--- config.mk ---
export PLATFORM = ihp-sg13g2
export DESIGN_NAME = combiner_sweep_ctrl
export DESIGN_NICKNAME = d
export VERILOG_FILES = /design/src/rtl/combiner_sweep_ctrl.sv
export SDC_FILE = /design/constraint.sdc
export NUM_CORES = 1
export LEC_CHECK = 0
export ABC_CLOCK_PERIOD_IN_PS = 5900
export BUFFER_PORTS_ARGS = -buffer_cell sg13g2_buf_4
export CAP_MARGIN = 20
export CORE_MARGIN = 20
export CORE_UTILIZATION = 45
export CTS_CLUSTER_DIAMETER = 80
export DETAILED_ROUTE_END_ITERATION = 10
export PLACE_DENSITY_LB_ADDON = 0.1
export SLEW_MARGIN = 20
export SYNTH_ARGS = -nofsm -noshare
export SYNTH_HDL_FRONTEND = slang
export SYNTH_SLANG_ARGS = --single-unit
--- constraint.sdc ---
create_clock -name clk -period 5.9 [get_ports clk]
set_input_delay 1.18 -clock clk [delete_from_list [all_inputs] [get_ports clk]]
set_output_delay 1.18 -clock clk [all_outputs]
set_load 0.02 [all_outputs]
--- src/rtl/combiner_sweep_ctrl.sv ---
// Acquisition sequencer for the combiner phase loop.
// Generates a triangular phase-sweep offset, qualifies lock from the real/imag
// detectors with lock/unlock dwell counts, and freezes the sweep while locked.
module combiner_sweep_ctrl (
    input  logic        clk,
    input  logic        nReset,
    input  logic        ce,
    input  logic        sweepEnable,
    input  logic        realLock,
    input  logic        imagLock,
    input  logic [31:0] sweepRate,
    input  logic [15:0] sweepLimit,
    input  logic [15:0] lockCount,
    input  logic [15:0] unlockCount,
    output logic [15:0] sweepOffset,
    output logic        locked,
    output logic        loopReset,
    output logic [1:0]  state
);

    typedef enum logic [1:0] {
        StIdle   = 2'd0,
        StSweep  = 2'd1,
        StVerify = 2'd2,
        StLocked = 2'd3
    } st_e;

    st_e         st;
    logic [31:0] acc;
    logic        dirUp;
    logic [15:0] cnt;

    logic               bothLock;
    logic [15:0]        limitMag;
    logic [15:0]        negLimit;
    logic signed [17:0] limitHi;
    logic signed [17:0] limitLo;
    logic [33:0]        accExt;
    logic [33:0]        rateExt;
    logic [33:0]        nextAcc;
    logic signed [17:0] nextHi;
    logic [15:0]        cntInc;
    logic [15:0]        lockTarget;
    logic [15:0]        unlockTarget;
    logic               unusedLimitMsb;

    // Sweep step, limit bounds and saturating dwell counter
    always_comb begin
        bothLock       = realLock & imagLock;
        unusedLimitMsb = sweepLimit[15];
        limitMag       = {1'b0, sweepLimit[14:0]};
        negLimit       = 16'd0 - limitMag;
        limitHi        = $signed({2'b00, limitMag});
        limitLo        = -limitHi;
        // Two guard bits so a full-scale rate can never wrap the trial sum
        accExt         = {{2{acc[31]}}, acc};
        rateExt        = {2'b00, sweepRate};
        nextAcc        = dirUp ? (accExt + rateExt) : (accExt - rateExt);
        nextHi         = $signed(nextAcc[33:16]);
        cntInc         = (cnt == 16'hFFFF) ? cnt : (cnt + 16'd1);
        lockTarget     = (lockCount == 16'd0) ? 16'd1 : lockCount;
        unlockTarget   = (unlockCount == 16'd0) ? 16'd1 : unlockCount;
    end

    // Sequencer FSM with all outputs registered
    always_ff @(posedge clk) begin
        if (!nReset) begin
            st        <= StIdle;
            acc       <= 32'd0;
            dirUp     <= 1'b1;
            cnt       <= 16'd0;
            locked    <= 1'b0;
            loopReset <= 1'b0;
        end else begin
            loopReset <= 1'b0;
            if (!sweepEnable) begin
                // Abort does not wait for ce; the loop filter is cleared only if we held lock
                if (st == StLocked) begin
                    loopReset <= 1'b1;
                end
                st     <= StIdle;
                acc    <= 32'd0;
                dirUp  <= 1'b1;
                cnt    <= 16'd0;
                locked <= 1'b0;
            end else if (ce) begin
                unique case (st)
                    StIdle: begin
                        st <= StSweep;
                    end
                    StSweep: begin
                        if (bothLock) begin
                            st  <= StVerify;
                            cnt <= 16'd1;
                        end else if (dirUp && (nextHi >= limitHi)) begin
                            acc   <= {limitMag, 16'h0000};
                            dirUp <= 1'b0;
                        end else if (!dirUp && (nextHi <= limitLo)) begin
                            acc   <= {negLimit, 16'h0000};
                            dirUp <= 1'b1;
                        end else begin
                            acc <= nextAcc[31:0];
                        end
                    end
                    StVerify: begin
                        if (bothLock) begin
                            if (cntInc >= lockTarget) begin
                                st     <= StLocked;
                                locked <= 1'b1;
                                cnt    <= 16'd0;
                            end else begin
                                cnt <= cntInc;
                            end
                        end else begin
                            st  <= StSweep;
                            cnt <= 16'd0;
                        end
                    end
                    StLocked: begin
                        if (bothLock) begin
                            cnt <= 16'd0;
                        end else if (cntInc >= unlockTarget) begin
                            st        <= StSweep;
                            locked    <= 1'b0;
                            cnt       <= 16'd0;
                            loopReset <= 1'b1;
                        end else begin
                            cnt <= cntInc;
                        end
                    end
                endcase
            end
        end
    end

    assign sweepOffset = acc[31:16];
    assign state       = st;

endmodule

==> flow_summary.html, run 1 <==
<table>
<tr><th>Metric</th><th>Value</th></tr>
<tr><th colspan="2">Timing</th></tr>
<tr><td>Max-fanout violation count</td><td>0</td></tr>
<tr><td>Final setup violation count</td><td>0</td></tr>
<tr><td>Unrepaired setup endpoints after global routing</td><td>no</td></tr>
<tr><td>Maximum frequency from static timing analysis</td><td>between 0.15 and 0.2 GHz</td></tr>
<tr><td>Worst Setup Slack, final</td><td>between 0.3 and 0.4 ns</td></tr>
<tr><td>Final Max Tran Viols</td><td>0</td></tr>
<tr><td>Relative slew slack</td><td>0.826</td></tr>
<tr><td>Summed negative setup slack over all endpoints</td><td>0 ns</td></tr>
<tr><td>Minimum clock period</td><td>between 5 and 6 ns</td></tr>
<tr><td>Actual transition at the worst max-transition pin</td><td>approximately 0.44 ns</td></tr>
<tr><td>Final period utilization</td><td>0.933</td></tr>
<tr><td>Final hold violation count</td><td>0</td></tr>
<tr><td>Final Skew</td><td>roughly 0.0076 ns</td></tr>
<tr><td>Worst hold slack after final layout</td><td>between 0.2 and 0.3 ns</td></tr>
<tr><th colspan="2">Synthesis</th></tr>
<tr><td>Cell variety after synth</td><td>41</td></tr>
<tr><td>Most frequent cell after synthesis</td><td>sg13g2_o21ai_1</td></tr>
<tr><td>Number of warnings printed during yosys synthesis</td><td>1</td></tr>
<tr><td>Most instantiated cells after synthesis</td><td>sg13g2_o21ai_1, sg13g2_nor2_1, sg13g2_nand2_1</td></tr>
<tr><td>Mean post-synth cell area</td><td>about 11 µm²</td></tr>
<tr><td>Netlist Area Pre-Place</td><td>18700 µm²</td></tr>
<tr><td>Register bit total from synthesis</td><td>53</td></tr>
<tr><td>Sequential cell area fraction in the yosys report</td><td>0.139</td></tr>
<tr><td>Dominant synthesized flop cell</td><td>sg13g2_dfrbpq_1</td></tr>
<tr><td>Synth Instances</td><td>around 1700</td></tr>
<tr><td>Top cell type's share of synthesized area</td><td>0.139</td></tr>
<tr><td>Cell accounting for the most synthesized area</td><td>sg13g2_dfrbpq_1</td></tr>
<tr><td>Biggest area contributors in the synthesized netlist</td><td>sg13g2_dfrbpq_1, sg13g2_o21ai_1, sg13g2_nor2_1</td></tr>
<tr><th colspan="2">Place</th></tr>
<tr><td>Cell area reported after detailed placement</td><td>between 15000 and 20000 µm²</td></tr>
<tr><td>DP Wirelength</td><td>roughly 36000 µm</td></tr>
<tr><td>Worst setup slack after placement</td><td>0.206 ns</td></tr>
<tr><td>Routability congestion estimate</td><td>roughly 0.47</td></tr>
<tr><td>Input/output buffers</td><td>roughly 100</td></tr>
<tr><th colspan="2">CTS</th></tr>
<tr><td>Root Buffer Master</td><td>sg13g2_buf_8</td></tr>
<tr><td>Count of buffers added by post-CTS timing repair for setup</td><td>0</td></tr>
<tr><td>Number of hold buffers added after cts</td><td>0</td></tr>
<tr><td>Clock tree from TritonCTS</td><td>done</td></tr>
<tr><td>Worst skew pair latency</td><td>roughly 0.18 ns</td></tr>
<tr><td>Number of buffers created by CTS</td><td>9</td></tr>
<tr><td>Clock tree sinks</td><td>53</td></tr>
<tr><td>Clock Pin Slew Worst Setup and Hold Paths</td><td>around 0.03 ns</td></tr>
<tr><td>Buffer levels on the longest clock path</td><td>2</td></tr>
<tr><td>Number of levels the H-tree was split into</td><td>3</td></tr>
<tr><th colspan="2">Route</th></tr>
<tr><td>First drt pass iteration count</td><td>5</td></tr>
<tr><td>Drt first-iter violations</td><td>720</td></tr>
<tr><td>Post-detailed-route via-to-cell ratio</td><td>6.47</td></tr>
<tr><td>Number of remaining DRC errors</td><td>0</td></tr>
<tr><td>Final wirelength</td><td>43300 µm</td></tr>
<tr><td>Detailed-route via count</td><td>between 10000 and 15000</td></tr>
<tr><td>Average routed wire per standard cell</td><td>around 25 µm</td></tr>
<tr><td>Final ANT Viol Nets</td><td>0</td></tr>
<tr><th colspan="2">Critical path</th></tr>
<tr><td>Cell with the largest stage delay on the worst path</td><td>sg13g2_a221oi_1</td></tr>
<tr><td>Startpoint class of the critical path</td><td>input pin</td></tr>
<tr><td>Reg-to-reg critical path startpoint</td><td>dirUp</td></tr>
<tr><td>Critical Path Sink Type</td><td>flip-flop</td></tr>
<tr><td>CP Data Arrival Time</td><td>roughly 5.6 ns</td></tr>
<tr><td>Data required time of the worst path</td><td>around 6.0 ns</td></tr>
<tr><td>Setup CP Type</td><td>in2reg</td></tr>
<tr><td>Worst path most repeated cell</td><td>sg13g2_a221oi_1</td></tr>
<tr><td>Crit path largest cell delay</td><td>around 0.37 ns</td></tr>
<tr><td>Worst path cell trace</td><td>buf_4 -&gt; nor3_1 -&gt; buf_1 -&gt; nand4_1 -&gt; a221oi_1 -&gt; mux2_1 -&gt; nand3_1 -&gt; a221oi_1 -&gt; or3_2 -&gt; buf_1 -&gt; a21oi_2 -&gt; nor3_2 -&gt; a221oi_1 -&gt; nor4_2 -&gt; o21ai_1 -&gt; a21oi_1 -&gt; nand3b_1 -&gt; a21oi_2 -&gt; or3_2 -&gt; a22oi_1 -&gt; o21ai_1 -&gt; a21o_2 -&gt; buf_4 -&gt; nor2_1</td></tr>
<tr><td>Source of the critical timing path</td><td>sweepRate[1]</td></tr>
<tr><td>CP max FO</td><td>8</td></tr>
<tr><th colspan="2">GRT</th></tr>
<tr><td>Total gr overflow</td><td>0</td></tr>
<tr><td>GRT Total Usage</td><td>0.0955</td></tr>
<tr><td>Largest net degree at the start of global routing</td><td>9</td></tr>
<tr><td>Global-route wire length before repair</td><td>just under 70000 µm</td></tr>
<tr><td>Initial antenna violation count</td><td>0</td></tr>
<tr><td>Via count of the first global-routing pass</td><td>11000</td></tr>
<tr><th colspan="2">Power</th></tr>
<tr><td>Internal power</td><td>between 700 and 800 µW</td></tr>
<tr><td>Comb power frac</td><td>0.275</td></tr>
<tr><td>Static Leak</td><td>around 1.4 µW</td></tr>
<tr><td>Clock group share of total power</td><td>0.223</td></tr>
<tr><td>P_sw</td><td>262 µW</td></tr>
<tr><td>Pwr dens</td><td>50.6 nW/µm²</td></tr>
<tr><td>Switching power share of the total</td><td>0.269</td></tr>
<tr><td>Sequential Power Share</td><td>0.503</td></tr>
<tr><td>Max VDD drop</td><td>0.00412 V</td></tr>
<tr><th colspan="2">Hold path</th></tr>
<tr><td>Min-delay worst type</td><td>reg2reg</td></tr>
<tr><td>Worst hold start</td><td>state[1]</td></tr>
<tr><th colspan="2">Layout</th></tr>
<tr><td>Antenna Diode Count</td><td>0</td></tr>
<tr><td>Share of cells above drive strength 1</td><td>0.0946</td></tr>
<tr><td>Utilization after layout</td><td>0.473</td></tr>
<tr><td>Layout overhead on the synthesized area</td><td>2.92%</td></tr>
<tr><td>Layout fillers</td><td>2700</td></tr>
<tr><td>Sequential cell area</td><td>around 2600 µm²</td></tr>
<tr><td>Multi-input gate area in the final layout</td><td>13300 µm²</td></tr>
<tr><td>Fin area</td><td>roughly 19000 µm²</td></tr>
<tr><td>Total Nets Final</td><td>about 1800</td></tr>
<tr><th colspan="2">Die</th></tr>
<tr><td>Die extent in y</td><td>244 µm</td></tr>
<tr><td>Tap cell instance count</td><td>0</td></tr>
<tr><td>Starting density of the core</td><td>0.460</td></tr>
<tr><td>Core Footprint</td><td>around 40000 µm²</td></tr>
<tr><td>Area enclosed by the die boundary</td><td>between 50000 and 60000 µm²</td></tr>
<tr><td>Die span in x</td><td>approximately 240 µm</td></tr>
<tr><td>Row cnt</td><td>53</td></tr>
<tr><td>Number of top-level pins</td><td>106</td></tr>
<tr><th colspan="2">Run</th></tr>
<tr><td>Max-cap violations</td><td>0</td></tr>
<tr><th colspan="2">Status</th></tr>
<tr><td>Outcome</td><td>completed</td></tr>
</table>
-- kinds of logic (layout without fill, tap and decap cells) --
| logic type | after synthesis | after routing | synth area share |
|---|---|---|---|
| AND/OR/NAND/NOR | 779 | 779 | 0.379 |
| AO/OA/AOI/OAI | 421 | 421 | 0.233 |
| buffers and inverters | 323 | 307 | 0.152 |
| XOR/XNOR | 102 | 102 | 0.0790 |
| flip-flops | 53 | 53 | 0.139 |
| multiplexers | 18 | 18 | 0.0176 |
| other | 1 | 53 | 0.000387 |
-- timing repair --
action | CTS | global route
gates resized for setup | 0 | 1
hold endpoints to repair | 0 | 0
setup endpoints to repair | 0 | 9
-- metal layers --
metal,GRT usage,vias to the layer above,wire length [µm]
Metal1,-,5849,-
Metal2,0.242,5114,23000
Metal5,0,-,0
Metal4,0,0,1440
Metal3,0.149,258,18800
-- area by class of cell --
class                   count  area share
clock buffers               9      0.0110
clock inverters             3    0.000847
inverters                  80      0.0227
repair buffers            215       0.121
flip-flops and latches     53       0.135
multi-input cells        1320       0.689
tie cells                  53      0.0199
-- final timing paths --
path | end | slack, ns | depth (start not counted)
setup / recovery | acc[4] | 0.39 | 24
hold / removal | loopReset | 0.30 | 2
setup reg to reg | acc[4] | 1.35 | 24
hold reg to reg | loopReset | 0.30 | 2
-- power by group through the flow --
stage          Sequential [µW]  Clock (µW)  Combinational, µW
3_3_place_gp               496           0                261
5_1_grt                    490         240                297
3_5_place_dp               496           0                264
4_1_cts                    491         225                265
6_report                   491         218                268
2_1_floorplan              494           0                206
-- state kept, by name, summed over array words and instances (netlist names) --
name,cells
loopReset,1
locked,1
dirUp,1
acc,32
state,2
cnt,16
-- cells in the final DEF, fill, tap and decap left out, types with 36 or more instances in the layout --
cell,synthesis,final
sg13g2_nor3_1,70,70
sg13g2_a21o_1,43,43
sg13g2_nor2_1,163,163
sg13g2_a22oi_1,36,36
sg13g2_and2_1,55,55
sg13g2_a21oi_1,108,108
sg13g2_inv_1,79,82
sg13g2_o21ai_1,173,173
sg13g2_nand3_1,78,78
sg13g2_nand2b_1,36,36
sg13g2_buf_1,142,107
sg13g2_xnor2_1,77,77
sg13g2_dfrbpq_1,53,53
sg13g2_buf_4,24,105
sg13g2_nand2_1,147,147
sg13g2_tiehi,1,53
sg13g2_a221oi_1,54,54
-- critical path, delay by kind of cell --
| family | cells | cell delay, ns |
|---|---|---|
| buffers and inverters | 4 | 0.58 |
| AO/OA/AOI/OAI | 10 | 2.03 |
| multiplexers | 1 | 0.19 |
| AND/OR/NAND/NOR | 9 | 1.57 |
-- metrics by stage --
stage / std cells / power, µW
global route: 1733 / 1030
finish: 1733 / 976
global placement: 1721 / 757
floorplan: 1749 / 700
CTS: 1733 / 981
detailed placement: 1721 / 760
(Power assumes the default switching activity.)
==> run 2, diff against run 1 <==
--- a/config.mk
+++ b/config.mk
@@ -5,11 +5,11 @@
 export SDC_FILE = /design/constraint.sdc
 export NUM_CORES = 1
 export LEC_CHECK = 0
+export ABC_AREA = 1
 export ABC_CLOCK_PERIOD_IN_PS = 5900
 export BUFFER_PORTS_ARGS = -buffer_cell sg13g2_buf_4
-export CAP_MARGIN = 20
 export CORE_MARGIN = 20
-export CORE_UTILIZATION = 45
+export CORE_UTILIZATION = 50
 export CTS_CLUSTER_DIAMETER = 80
 export DETAILED_ROUTE_END_ITERATION = 10
 export PLACE_DENSITY_LB_ADDON = 0.1
==> run 2 against run 1 <==
Net effect: setup slack gained 0.22 ns; via count shrank 42%; final area shrank 31%; core utilization grew 13 points; final cell count shrank 29%; largest cell class unchanged; hold slack gained 0.0057 ns; non-clock buffer count shrank 77; sequential power is essentially flat; largest power group unchanged; critical path depth grew 22; global-route usage shrank 0.80 points; highest routed layer unchanged; area after synthesis shrank 39%.
==> flow_summary.html, run 2 <==
<table>
<tr><th>Metric</th><th>Value</th></tr>
<tr><th colspan="2">GRT</th></tr>
<tr><td>Global-route wire length before repair</td><td>about 38000 µm</td></tr>
<tr><td>Total gr overflow</td><td>0</td></tr>
<tr><td>Via count of the first global-routing pass</td><td>about 6600</td></tr>
<tr><td>GRT Total Usage</td><td>0.0875</td></tr>
<tr><td>Initial antenna violation count</td><td>0</td></tr>
<tr><td>Largest net degree at the start of global routing</td><td>9</td></tr>
<tr><th colspan="2">Synthesis</th></tr>
<tr><td>Netlist Area Pre-Place</td><td>between 10000 and 15000 µm²</td></tr>
<tr><td>Area fraction in compound gates after synthesis</td><td>0.174</td></tr>
<tr><td>Cell accounting for the most synthesized area</td><td>sg13g2_dfrbpq_1</td></tr>
<tr><td>Xor/xnor cell area share of the yosys netlist</td><td>0.0982</td></tr>
<tr><td>Synthesized-area fraction occupied by and/or/nand/nor cells</td><td>0.386</td></tr>
<tr><td>Cell variety after synth</td><td>35</td></tr>
<tr><td>Main combinational cell family by area after synthesis</td><td>simple AND/OR/NAND/NOR gates</td></tr>
<tr><td>Sequential cell area fraction in the yosys report</td><td>0.228</td></tr>
<tr><td>Dominant synthesized flop cell</td><td>sg13g2_dfrbpq_1</td></tr>
<tr><td>Mean post-synth cell area</td><td>10.6 µm²</td></tr>
<tr><td>Register bit total from synthesis</td><td>53</td></tr>
<tr><td>Most frequent cell after synthesis</td><td>sg13g2_nand2_1</td></tr>
<tr><td>Number of warnings printed during yosys synthesis</td><td>1</td></tr>
<tr><td>Most instantiated cells after synthesis</td><td>sg13g2_nand2_1, sg13g2_inv_1, sg13g2_nor2_1</td></tr>
<tr><td>Biggest area contributors in the synthesized netlist</td><td>sg13g2_dfrbpq_1, sg13g2_nand2_1, sg13g2_xnor2_1</td></tr>
<tr><td>Share of cell area taken by muxes after synthesis</td><td>0</td></tr>
<tr><td>Synth Instances</td><td>around 1100</td></tr>
<tr><td>Top cell type's share of synthesized area</td><td>0.228</td></tr>
<tr><th colspan="2">Critical path</th></tr>
<tr><td>Setup CP Type</td><td>in2reg</td></tr>
<tr><td>Worst path most repeated cell</td><td>sg13g2_nor2_2</td></tr>
<tr><td>Crit path largest cell delay</td><td>around 0.16 ns</td></tr>
<tr><td>Startpoint class of the critical path</td><td>input pin</td></tr>
<tr><td>CP Data Arrival Time</td><td>between 5 and 6 ns</td></tr>
<tr><td>Data required time of the worst path</td><td>about 6.0 ns</td></tr>
<tr><td>CP max FO</td><td>8</td></tr>
<tr><td>Cell with the largest stage delay on the worst path</td><td>sg13g2_xor2_1</td></tr>
<tr><td>Critical Path Sink Type</td><td>flip-flop</td></tr>
<tr><th colspan="2">Route</th></tr>
<tr><td>Detailed-route via count</td><td>approximately 6600</td></tr>
<tr><td>Average routed wire per standard cell</td><td>about 19 µm</td></tr>
<tr><td>Drt first-iter violations</td><td>around 270</td></tr>
<tr><td>Post-detailed-route via-to-cell ratio</td><td>around 5.3</td></tr>
<tr><td>First drt pass iteration count</td><td>4</td></tr>
<tr><td>Final ANT Viol Nets</td><td>0</td></tr>
<tr><td>Number of remaining DRC errors</td><td>0</td></tr>
<tr><td>Final wirelength</td><td>about 23000 µm</td></tr>
<tr><th colspan="2">Place</th></tr>
<tr><td>Cell area reported after detailed placement</td><td>13100 µm²</td></tr>
<tr><td>Input/output buffers</td><td>between 100 and 150</td></tr>
<tr><td>Routability congestion estimate</td><td>around 0.54</td></tr>
<tr><td>DP Wirelength</td><td>between 15000 and 20000 µm</td></tr>
<tr><th colspan="2">Power</th></tr>
<tr><td>Static Leak</td><td>0.599 µW</td></tr>
<tr><td>Sequential Power Share</td><td>0.565</td></tr>
<tr><td>P_sw</td><td>around 190 µW</td></tr>
<tr><td>Pwr dens</td><td>about 65 nW/µm²</td></tr>
<tr><td>Clock group share of total power</td><td>0.241</td></tr>
<tr><td>Comb power frac</td><td>0.194</td></tr>
<tr><td>Max VDD drop</td><td>between 0.001 and 0.0015 V</td></tr>
<tr><td>Switching power share of the total</td><td>0.221</td></tr>
<tr><td>Internal power</td><td>676 µW</td></tr>
<tr><td>Total power draw</td><td>869 µW</td></tr>
<tr><th colspan="2">Die</th></tr>
<tr><td>Die extent in y</td><td>191 µm</td></tr>
<tr><td>Tap cell instance count</td><td>0</td></tr>
<tr><td>Area enclosed by the die boundary</td><td>around 36000 µm²</td></tr>
<tr><td>Starting density of the core</td><td>0.512</td></tr>
<tr><td>Core Footprint</td><td>approximately 22000 µm²</td></tr>
<tr><td>Die span in x</td><td>between 150 and 200 µm</td></tr>
<tr><td>Row cnt</td><td>39</td></tr>
<tr><td>Number of top-level pins</td><td>106</td></tr>
<tr><th colspan="2">Layout</th></tr>
<tr><td>Number of flip-flops in the largest register</td><td>32</td></tr>
<tr><td>Total Nets Final</td><td>between 1000 and 1500</td></tr>
<tr><td>Layout overhead on the synthesized area</td><td>17.3%</td></tr>
<tr><td>Fin area</td><td>13400 µm²</td></tr>
<tr><td>Share of cells above drive strength 1</td><td>0.139</td></tr>
<tr><td>Sequential cell area</td><td>between 2000 and 3000 µm²</td></tr>
<tr><td>Utilization after layout</td><td>0.601</td></tr>
<tr><td>Antenna Diode Count</td><td>0</td></tr>
<tr><td>Layout fillers</td><td>around 1400</td></tr>
<tr><td>Commonest cells after routing, fill and taps aside</td><td>sg13g2_nand2_1, sg13g2_inv_1, sg13g2_nor2_1, sg13g2_buf_4, sg13g2_a21oi_1</td></tr>
<tr><td>Multi-input gate area in the final layout</td><td>roughly 7500 µm²</td></tr>
<tr><td>Register with the most flip-flops</td><td>acc</td></tr>
<tr><td>Leading cell type in the layout, fill and taps excluded</td><td>sg13g2_nand2_1</td></tr>
<tr><th colspan="2">Timing</th></tr>
<tr><td>Final setup violation count</td><td>0</td></tr>
<tr><td>Unrepaired setup endpoints after global routing</td><td>no</td></tr>
<tr><td>Relative slew slack</td><td>0.863</td></tr>
<tr><td>Minimum clock period</td><td>approximately 5.3 ns</td></tr>
<tr><td>Maximum frequency from static timing analysis</td><td>approximately 0.19 GHz</td></tr>
<tr><td>Final period utilization</td><td>0.895</td></tr>
<tr><td>Final hold violation count</td><td>0</td></tr>
<tr><td>Max-fanout violation count</td><td>0</td></tr>
<tr><td>Final Skew</td><td>approximately 0.0039 ns</td></tr>
<tr><td>Actual transition at the worst max-transition pin</td><td>approximately 0.34 ns</td></tr>
<tr><td>Summed negative setup slack over all endpoints</td><td>0 ns</td></tr>
<tr><td>Final Max Tran Viols</td><td>0</td></tr>
<tr><th colspan="2">CTS</th></tr>
<tr><td>Root Buffer Master</td><td>sg13g2_buf_8</td></tr>
<tr><td>Count of buffers added by post-CTS timing repair for setup</td><td>0</td></tr>
<tr><td>Clock tree sinks</td><td>53</td></tr>
<tr><td>Number of hold buffers added after cts</td><td>0</td></tr>
<tr><td>Post-cts gate resize count</td><td>0</td></tr>
<tr><td>Clock tree from TritonCTS</td><td>done</td></tr>
<tr><td>Worst skew pair latency</td><td>around 0.18 ns</td></tr>
<tr><td>Buffer levels on the longest clock path</td><td>2</td></tr>
<tr><td>Clock Pin Slew Worst Setup and Hold Paths</td><td>0.03 ns</td></tr>
<tr><td>Number of levels the H-tree was split into</td><td>3</td></tr>
<tr><td>Number of buffers created by CTS</td><td>9</td></tr>
<tr><th colspan="2">Status</th></tr>
<tr><td>Outcome</td><td>completed</td></tr>
<tr><th colspan="2">Hold path</th></tr>
<tr><td>Min-delay worst type</td><td>reg2reg</td></tr>
<tr><th colspan="2">Run</th></tr>
<tr><td>Max-cap violations</td><td>0</td></tr>
</table>
[run 2: changes by cell type in the layout (fill, tap and decap cells not counted), sizes merged, moves of 27 or more]
cell | before | now
and2 | 55 | 7
buf | 224 | 147
nor4 | 39 | 7
nand2 | 150 | 230
inv | 83 | 163
nor2 | 179 | 130
nand4 | 32 | 5
nor3 | 77 | 24
a21o | 44 | 2
a221oi | 54 | 2
o21ai | 173 | 85
[run 2: worst max-delay path: cells and delay by family]
| family | cells | cell delay, ns |
|---|---|---|
| buffers and inverters | 4 | 0.44 |
| AND/OR/NAND/NOR | 37 | 3.21 |
| XOR/XNOR | 1 | 0.16 |
| AO/OA/AOI/OAI | 4 | 0.36 |
[run 2: layout make-up]
cell class | instances | share of cell area
multi-input combinational | 816 | 0.561
sequential | 53 | 0.194
timing repair buffer | 138 | 0.132
inverter | 160 | 0.0668
tie | 53 | 0.0288
clock buffer | 9 | 0.0159
clock inverter | 3 | 0.00122
[run 2: kinds of logic (layout without fill, tap and decap cells)]
group,Yosys count,after routing
simple gates,528,528
compound gates,211,211
buf+inv,206,310
xor+xnor,77,77
flops,53,53
other cells,1,53
[run 2: power by group through the flow]
stage          Sequential (µW)  Combinational (µW)  Clock [µW]
6_report                   491                 168         210
2_1_floorplan              496                 105           0
3_5_place_dp               496                 167           0
3_3_place_gp               496                 165           0
5_1_grt                    491                 189         231
4_1_cts                    491                 168         219
[run 2: metrics by stage]
step	std cells	setup slack, ns	hold WS [ns]
6_report	1232	0.617	0.303
4_1_cts	1232	0.621	0.306
5_1_grt	1232	0.119	0.324
3_3_place_gp	1220	0.458	0.294
3_5_place_dp	1220	0.438	0.297
2_1_floorplan	1128	1.35	0.283
[run 2: layer usage]
| metal | routed length (µm) | GRT usage | share of wire | vias to the layer above |
|---|---|---|---|---|
| Metal1 | - | - | - | 3709 |
| Metal2 | 12200 | 0.212 | 0.52 | 2767 |
| Metal3 | 10600 | 0.146 | 0.46 | 84 |
| Metal4 | 485 | 0 | 0.021 | 0 |
| Metal5 | 0 | 0 | 0 | - |
[run 2: path summary, 6_finish.rpt]
path	startpoint	to	slack, ns	depth (start not counted)
min reg2reg	locked	locked	0.30	2
max reg2reg	dirUp	acc[20]	1.61	49
max	sweepRate[0]	acc[20]	0.62	46
min	locked	locked	0.30	2
==> run 3, diff against run 2 <==
--- a/config.mk
+++ b/config.mk
@@ -5,7 +5,7 @@
 export SDC_FILE = /design/constraint.sdc
 export NUM_CORES = 1
 export LEC_CHECK = 0
-export ABC_AREA = 1
+export ABC_AREA = 0
 export ABC_CLOCK_PERIOD_IN_PS = 5900
 export BUFFER_PORTS_ARGS = -buffer_cell sg13g2_buf_4
 export CORE_MARGIN = 20
==> run 3 against run 2 <==
Net effect: clock power grew 2%; routed wire length grew 83%; flip-flop and latch count is the same; clock-buffer cell count is the same; critical path type unchanged; combinational power grew 58%; final area grew 44%; setup slack lost 0.21 ns; critical endpoint is now acc[30]; first-iteration DRC count grew to 2.8 times the previous value.
==> flow_summary.html, run 3 (synthesis results as in run 1) <==
<table>
<tr><th>Metric</th><th>Value</th></tr>
<tr><th colspan="2">CTS</th></tr>
<tr><td>Number of levels the H-tree was split into</td><td>3</td></tr>
<tr><td>Worst skew pair latency</td><td>~0.19 ns</td></tr>
<tr><td>Clock Pin Slew Worst Setup and Hold Paths</td><td>roughly 0.03 ns</td></tr>
<tr><td>Root Buffer Master</td><td>sg13g2_buf_8</td></tr>
<tr><td>Buffer levels on the longest clock path</td><td>2</td></tr>
<tr><td>Number of buffers created by CTS</td><td>9</td></tr>
<tr><td>Clock tree from TritonCTS</td><td>done</td></tr>
<tr><td>Count of buffers added by post-CTS timing repair for setup</td><td>0</td></tr>
<tr><td>Number of hold buffers added after cts</td><td>0</td></tr>
<tr><td>Clock tree sinks</td><td>between 50 and 60</td></tr>
<tr><td>Post-cts gate resize count</td><td>0</td></tr>
<tr><th colspan="2">Run</th></tr>
<tr><td>Max-cap violations</td><td>0</td></tr>
<tr><th colspan="2">Critical path</th></tr>
<tr><td>Cell family with most CP delay</td><td>compound AO/OA/AOI/OAI gates</td></tr>
<tr><td>Startpoint class of the critical path</td><td>input pin</td></tr>
<tr><td>Worst path most repeated cell</td><td>sg13g2_buf_1</td></tr>
<tr><td>Data required time of the worst path</td><td>between 5 and 6 ns</td></tr>
<tr><td>Source of the critical timing path</td><td>sweepRate[1]</td></tr>
<tr><td>Setup CP Type</td><td>in2reg</td></tr>
<tr><td>Total buffers and inverters traversed by the critical path</td><td>7</td></tr>
<tr><td>Critical Path Sink Type</td><td>flip-flop</td></tr>
<tr><td>Crit path largest cell delay</td><td>between 0.2 and 0.3 ns</td></tr>
<tr><td>Cell with the largest stage delay on the worst path</td><td>sg13g2_nor2_1</td></tr>
<tr><td>Reg-to-reg critical path startpoint</td><td>dirUp</td></tr>
<tr><td>CP Data Arrival Time</td><td>about 5.5 ns</td></tr>
<tr><td>CP max FO</td><td>8</td></tr>
<tr><th colspan="2">Power</th></tr>
<tr><td>Clock group share of total power</td><td>0.221</td></tr>
<tr><td>Switching power share of the total</td><td>0.266</td></tr>
<tr><td>Max VDD drop</td><td>0.00145 V</td></tr>
<tr><td>Sequential Power Share</td><td>0.505</td></tr>
<tr><td>Static Leak</td><td>1.13 µW</td></tr>
<tr><td>Comb power frac</td><td>0.273</td></tr>
<tr><td>P_sw</td><td>between 200 and 300 µW</td></tr>
<tr><td>Pwr dens</td><td>about 51 nW/µm²</td></tr>
<tr><td>Total power draw</td><td>971 µW</td></tr>
<tr><td>Internal power</td><td>between 700 and 800 µW</td></tr>
<tr><th colspan="2">Layout</th></tr>
<tr><td>Number of flip-flops in the largest register</td><td>32</td></tr>
<tr><td>Number of non-filler instances in the completed layout</td><td>about 1700</td></tr>
<tr><td>Layout overhead on the synthesized area</td><td>2.63%</td></tr>
<tr><td>Register with the most flip-flops</td><td>acc</td></tr>
<tr><td>Total Nets Final</td><td>1813</td></tr>
<tr><td>Share of cells above drive strength 1</td><td>0.0938</td></tr>
<tr><td>Antenna Diode Count</td><td>0</td></tr>
<tr><td>Commonest cells after routing, fill and taps aside</td><td>sg13g2_o21ai_1, sg13g2_nor2_1, sg13g2_nand2_1, sg13g2_a21oi_1, sg13g2_buf_4</td></tr>
<tr><td>Leading cell type in the layout, fill and taps excluded</td><td>sg13g2_o21ai_1</td></tr>
<tr><td>Layout fillers</td><td>~2300</td></tr>
<tr><th colspan="2">GRT</th></tr>
<tr><td>Initial antenna violation count</td><td>0</td></tr>
<tr><td>Largest net degree at the start of global routing</td><td>9</td></tr>
<tr><td>Global-route wire length before repair</td><td>68600 µm</td></tr>
<tr><td>GRT Total Usage</td><td>0.102</td></tr>
<tr><td>Total gr overflow</td><td>0</td></tr>
<tr><td>Via count of the first global-routing pass</td><td>between 10000 and 15000</td></tr>
<tr><th colspan="2">Timing</th></tr>
<tr><td>Final period utilization</td><td>0.931</td></tr>
<tr><td>Minimum clock period</td><td>approximately 5.5 ns</td></tr>
<tr><td>Summed negative setup slack over all endpoints</td><td>0 ns</td></tr>
<tr><td>Final Max Tran Viols</td><td>0</td></tr>
<tr><td>Final setup violation count</td><td>0</td></tr>
<tr><td>Relative slew slack</td><td>0.834</td></tr>
<tr><td>Maximum frequency from static timing analysis</td><td>0.182 GHz</td></tr>
<tr><td>Worst hold slack after final layout</td><td>between 0.3 and 0.4 ns</td></tr>
<tr><td>Final hold violation count</td><td>0</td></tr>
<tr><td>Unrepaired setup endpoints after global routing</td><td>no</td></tr>
<tr><td>Worst Setup Slack, final</td><td>between 0.4 and 0.5 ns</td></tr>
<tr><td>Actual transition at the worst max-transition pin</td><td>0.417 ns</td></tr>
<tr><td>Final Skew</td><td>approximately 0.0087 ns</td></tr>
<tr><td>Max-fanout violation count</td><td>0</td></tr>
<tr><th colspan="2">Die</th></tr>
<tr><td>Tap cell instance count</td><td>0</td></tr>
<tr><td>Area enclosed by the die boundary</td><td>roughly 55000 µm²</td></tr>
<tr><td>Core Footprint</td><td>36500 µm²</td></tr>
<tr><td>Row cnt</td><td>50</td></tr>
<tr><td>Die extent in y</td><td>234 µm</td></tr>
<tr><td>Die span in x</td><td>between 200 and 250 µm</td></tr>
<tr><td>Number of top-level pins</td><td>between 100 and 150</td></tr>
<tr><td>Starting density of the core</td><td>0.514</td></tr>
<tr><th colspan="2">Place</th></tr>
<tr><td>Routability congestion estimate</td><td>roughly 0.5</td></tr>
<tr><td>Worst setup slack after placement</td><td>0.296 ns</td></tr>
<tr><td>Input/output buffers</td><td>about 100</td></tr>
<tr><td>Total placed cells including tap cells</td><td>around 1700</td></tr>
<tr><td>DP Wirelength</td><td>about 35000 µm</td></tr>
<tr><th colspan="2">Route</th></tr>
<tr><td>Top layer in use</td><td>Metal5</td></tr>
<tr><td>Drt first-iter violations</td><td>765</td></tr>
<tr><td>First drt pass iteration count</td><td>5</td></tr>
<tr><td>Average routed wire per standard cell</td><td>24.6 µm</td></tr>
<tr><td>Routed length on Metal3</td><td>18300 µm</td></tr>
<tr><td>Detailed-route via count</td><td>approximately 11000</td></tr>
<tr><td>Number of remaining DRC errors</td><td>0</td></tr>
<tr><td>Final wirelength</td><td>about 43000 µm</td></tr>
<tr><td>Wl on Metal2</td><td>between 20000 and 25000 µm</td></tr>
<tr><td>Metal4 layer wire length in the routed design</td><td>around 1800 µm</td></tr>
<tr><td>Post-detailed-route via-to-cell ratio</td><td>roughly 6.6</td></tr>
<tr><td>Final ANT Viol Nets</td><td>0</td></tr>
<tr><th colspan="2">Status</th></tr>
<tr><td>Outcome</td><td>completed</td></tr>
<tr><th colspan="2">Hold path</th></tr>
<tr><td>Worst hold start</td><td>cnt[14]</td></tr>
<tr><td>Min-delay worst type</td><td>reg2reg</td></tr>
</table>
==> run 3: cell types whose count changed in the layout (fill, tap and decap cells not counted), moves of 46 or more <==
cell and change:
sg13g2_a221oi_1 +52, sg13g2_nor2_1 +46, sg13g2_buf_1 +69, sg13g2_nor3_1 +56, sg13g2_inv_1 -75, sg13g2_nand2_1 -62, sg13g2_and2_1 +48, sg13g2_o21ai_1 +88
==> run 3: power by group through the flow <==
| stage | logic (µW) | clock network (µW) | registers, µW |
|---|---|---|---|
| after floorplan | 206 | 0 | 494 |
| after global placement | 257 | 0 | 496 |
| after detailed placement | 261 | 0 | 496 |
| after CTS | 262 | 218 | 491 |
| after global routing | 293 | 233 | 491 |
| final | 265 | 215 | 491 |
==> run 3: tightest hold or removal path, delay by kind of cell, from the launching register on <==
family,cells,cell delay [ns]
AOI/OAI and AO/OA,1,0.04
and+or+nand+nor,1,0.04
DFF,1,0.19
==> run 3: worst paths after layout <==
path | to | slack, ns | cells after the start
setup / recovery | acc[30] | 0.41 | 27
hold / removal | cnt[14] | 0.30 | 2
setup reg to reg | acc[30] | 1.20 | 27
hold reg to reg | cnt[14] | 0.30 | 2
==> run 3: per-layer routing <==
layer,vias up,track usage
Metal1,5840,-
Metal2,5193,0.260
Metal3,337,0.157
Metal4,6,0.00272
Metal5,-,0
==> run 3: layout make-up <==
cell class / count / area (µm²) / area share
clock inverter: 3 / 16.3 / 0.000849
clock buffer: 9 / 212 / 0.0110
tie: 53 / 385 / 0.0200
timing repair buffer: 210 / 2300 / 0.120
multi-input combinational: 1320 / 13300 / 0.691
inverter: 80 / 437 / 0.0227
sequential: 53 / 2600 / 0.135
==> run 3: metrics by stage <==
stage | utilization | instance area [µm²]
floorplan | - | 19100
finish | 0.527 | 19200
global route | 0.527 | 19200
global placement | 0.521 | 19000
detailed placement | 0.521 | 19000
CTS | 0.527 | 19200
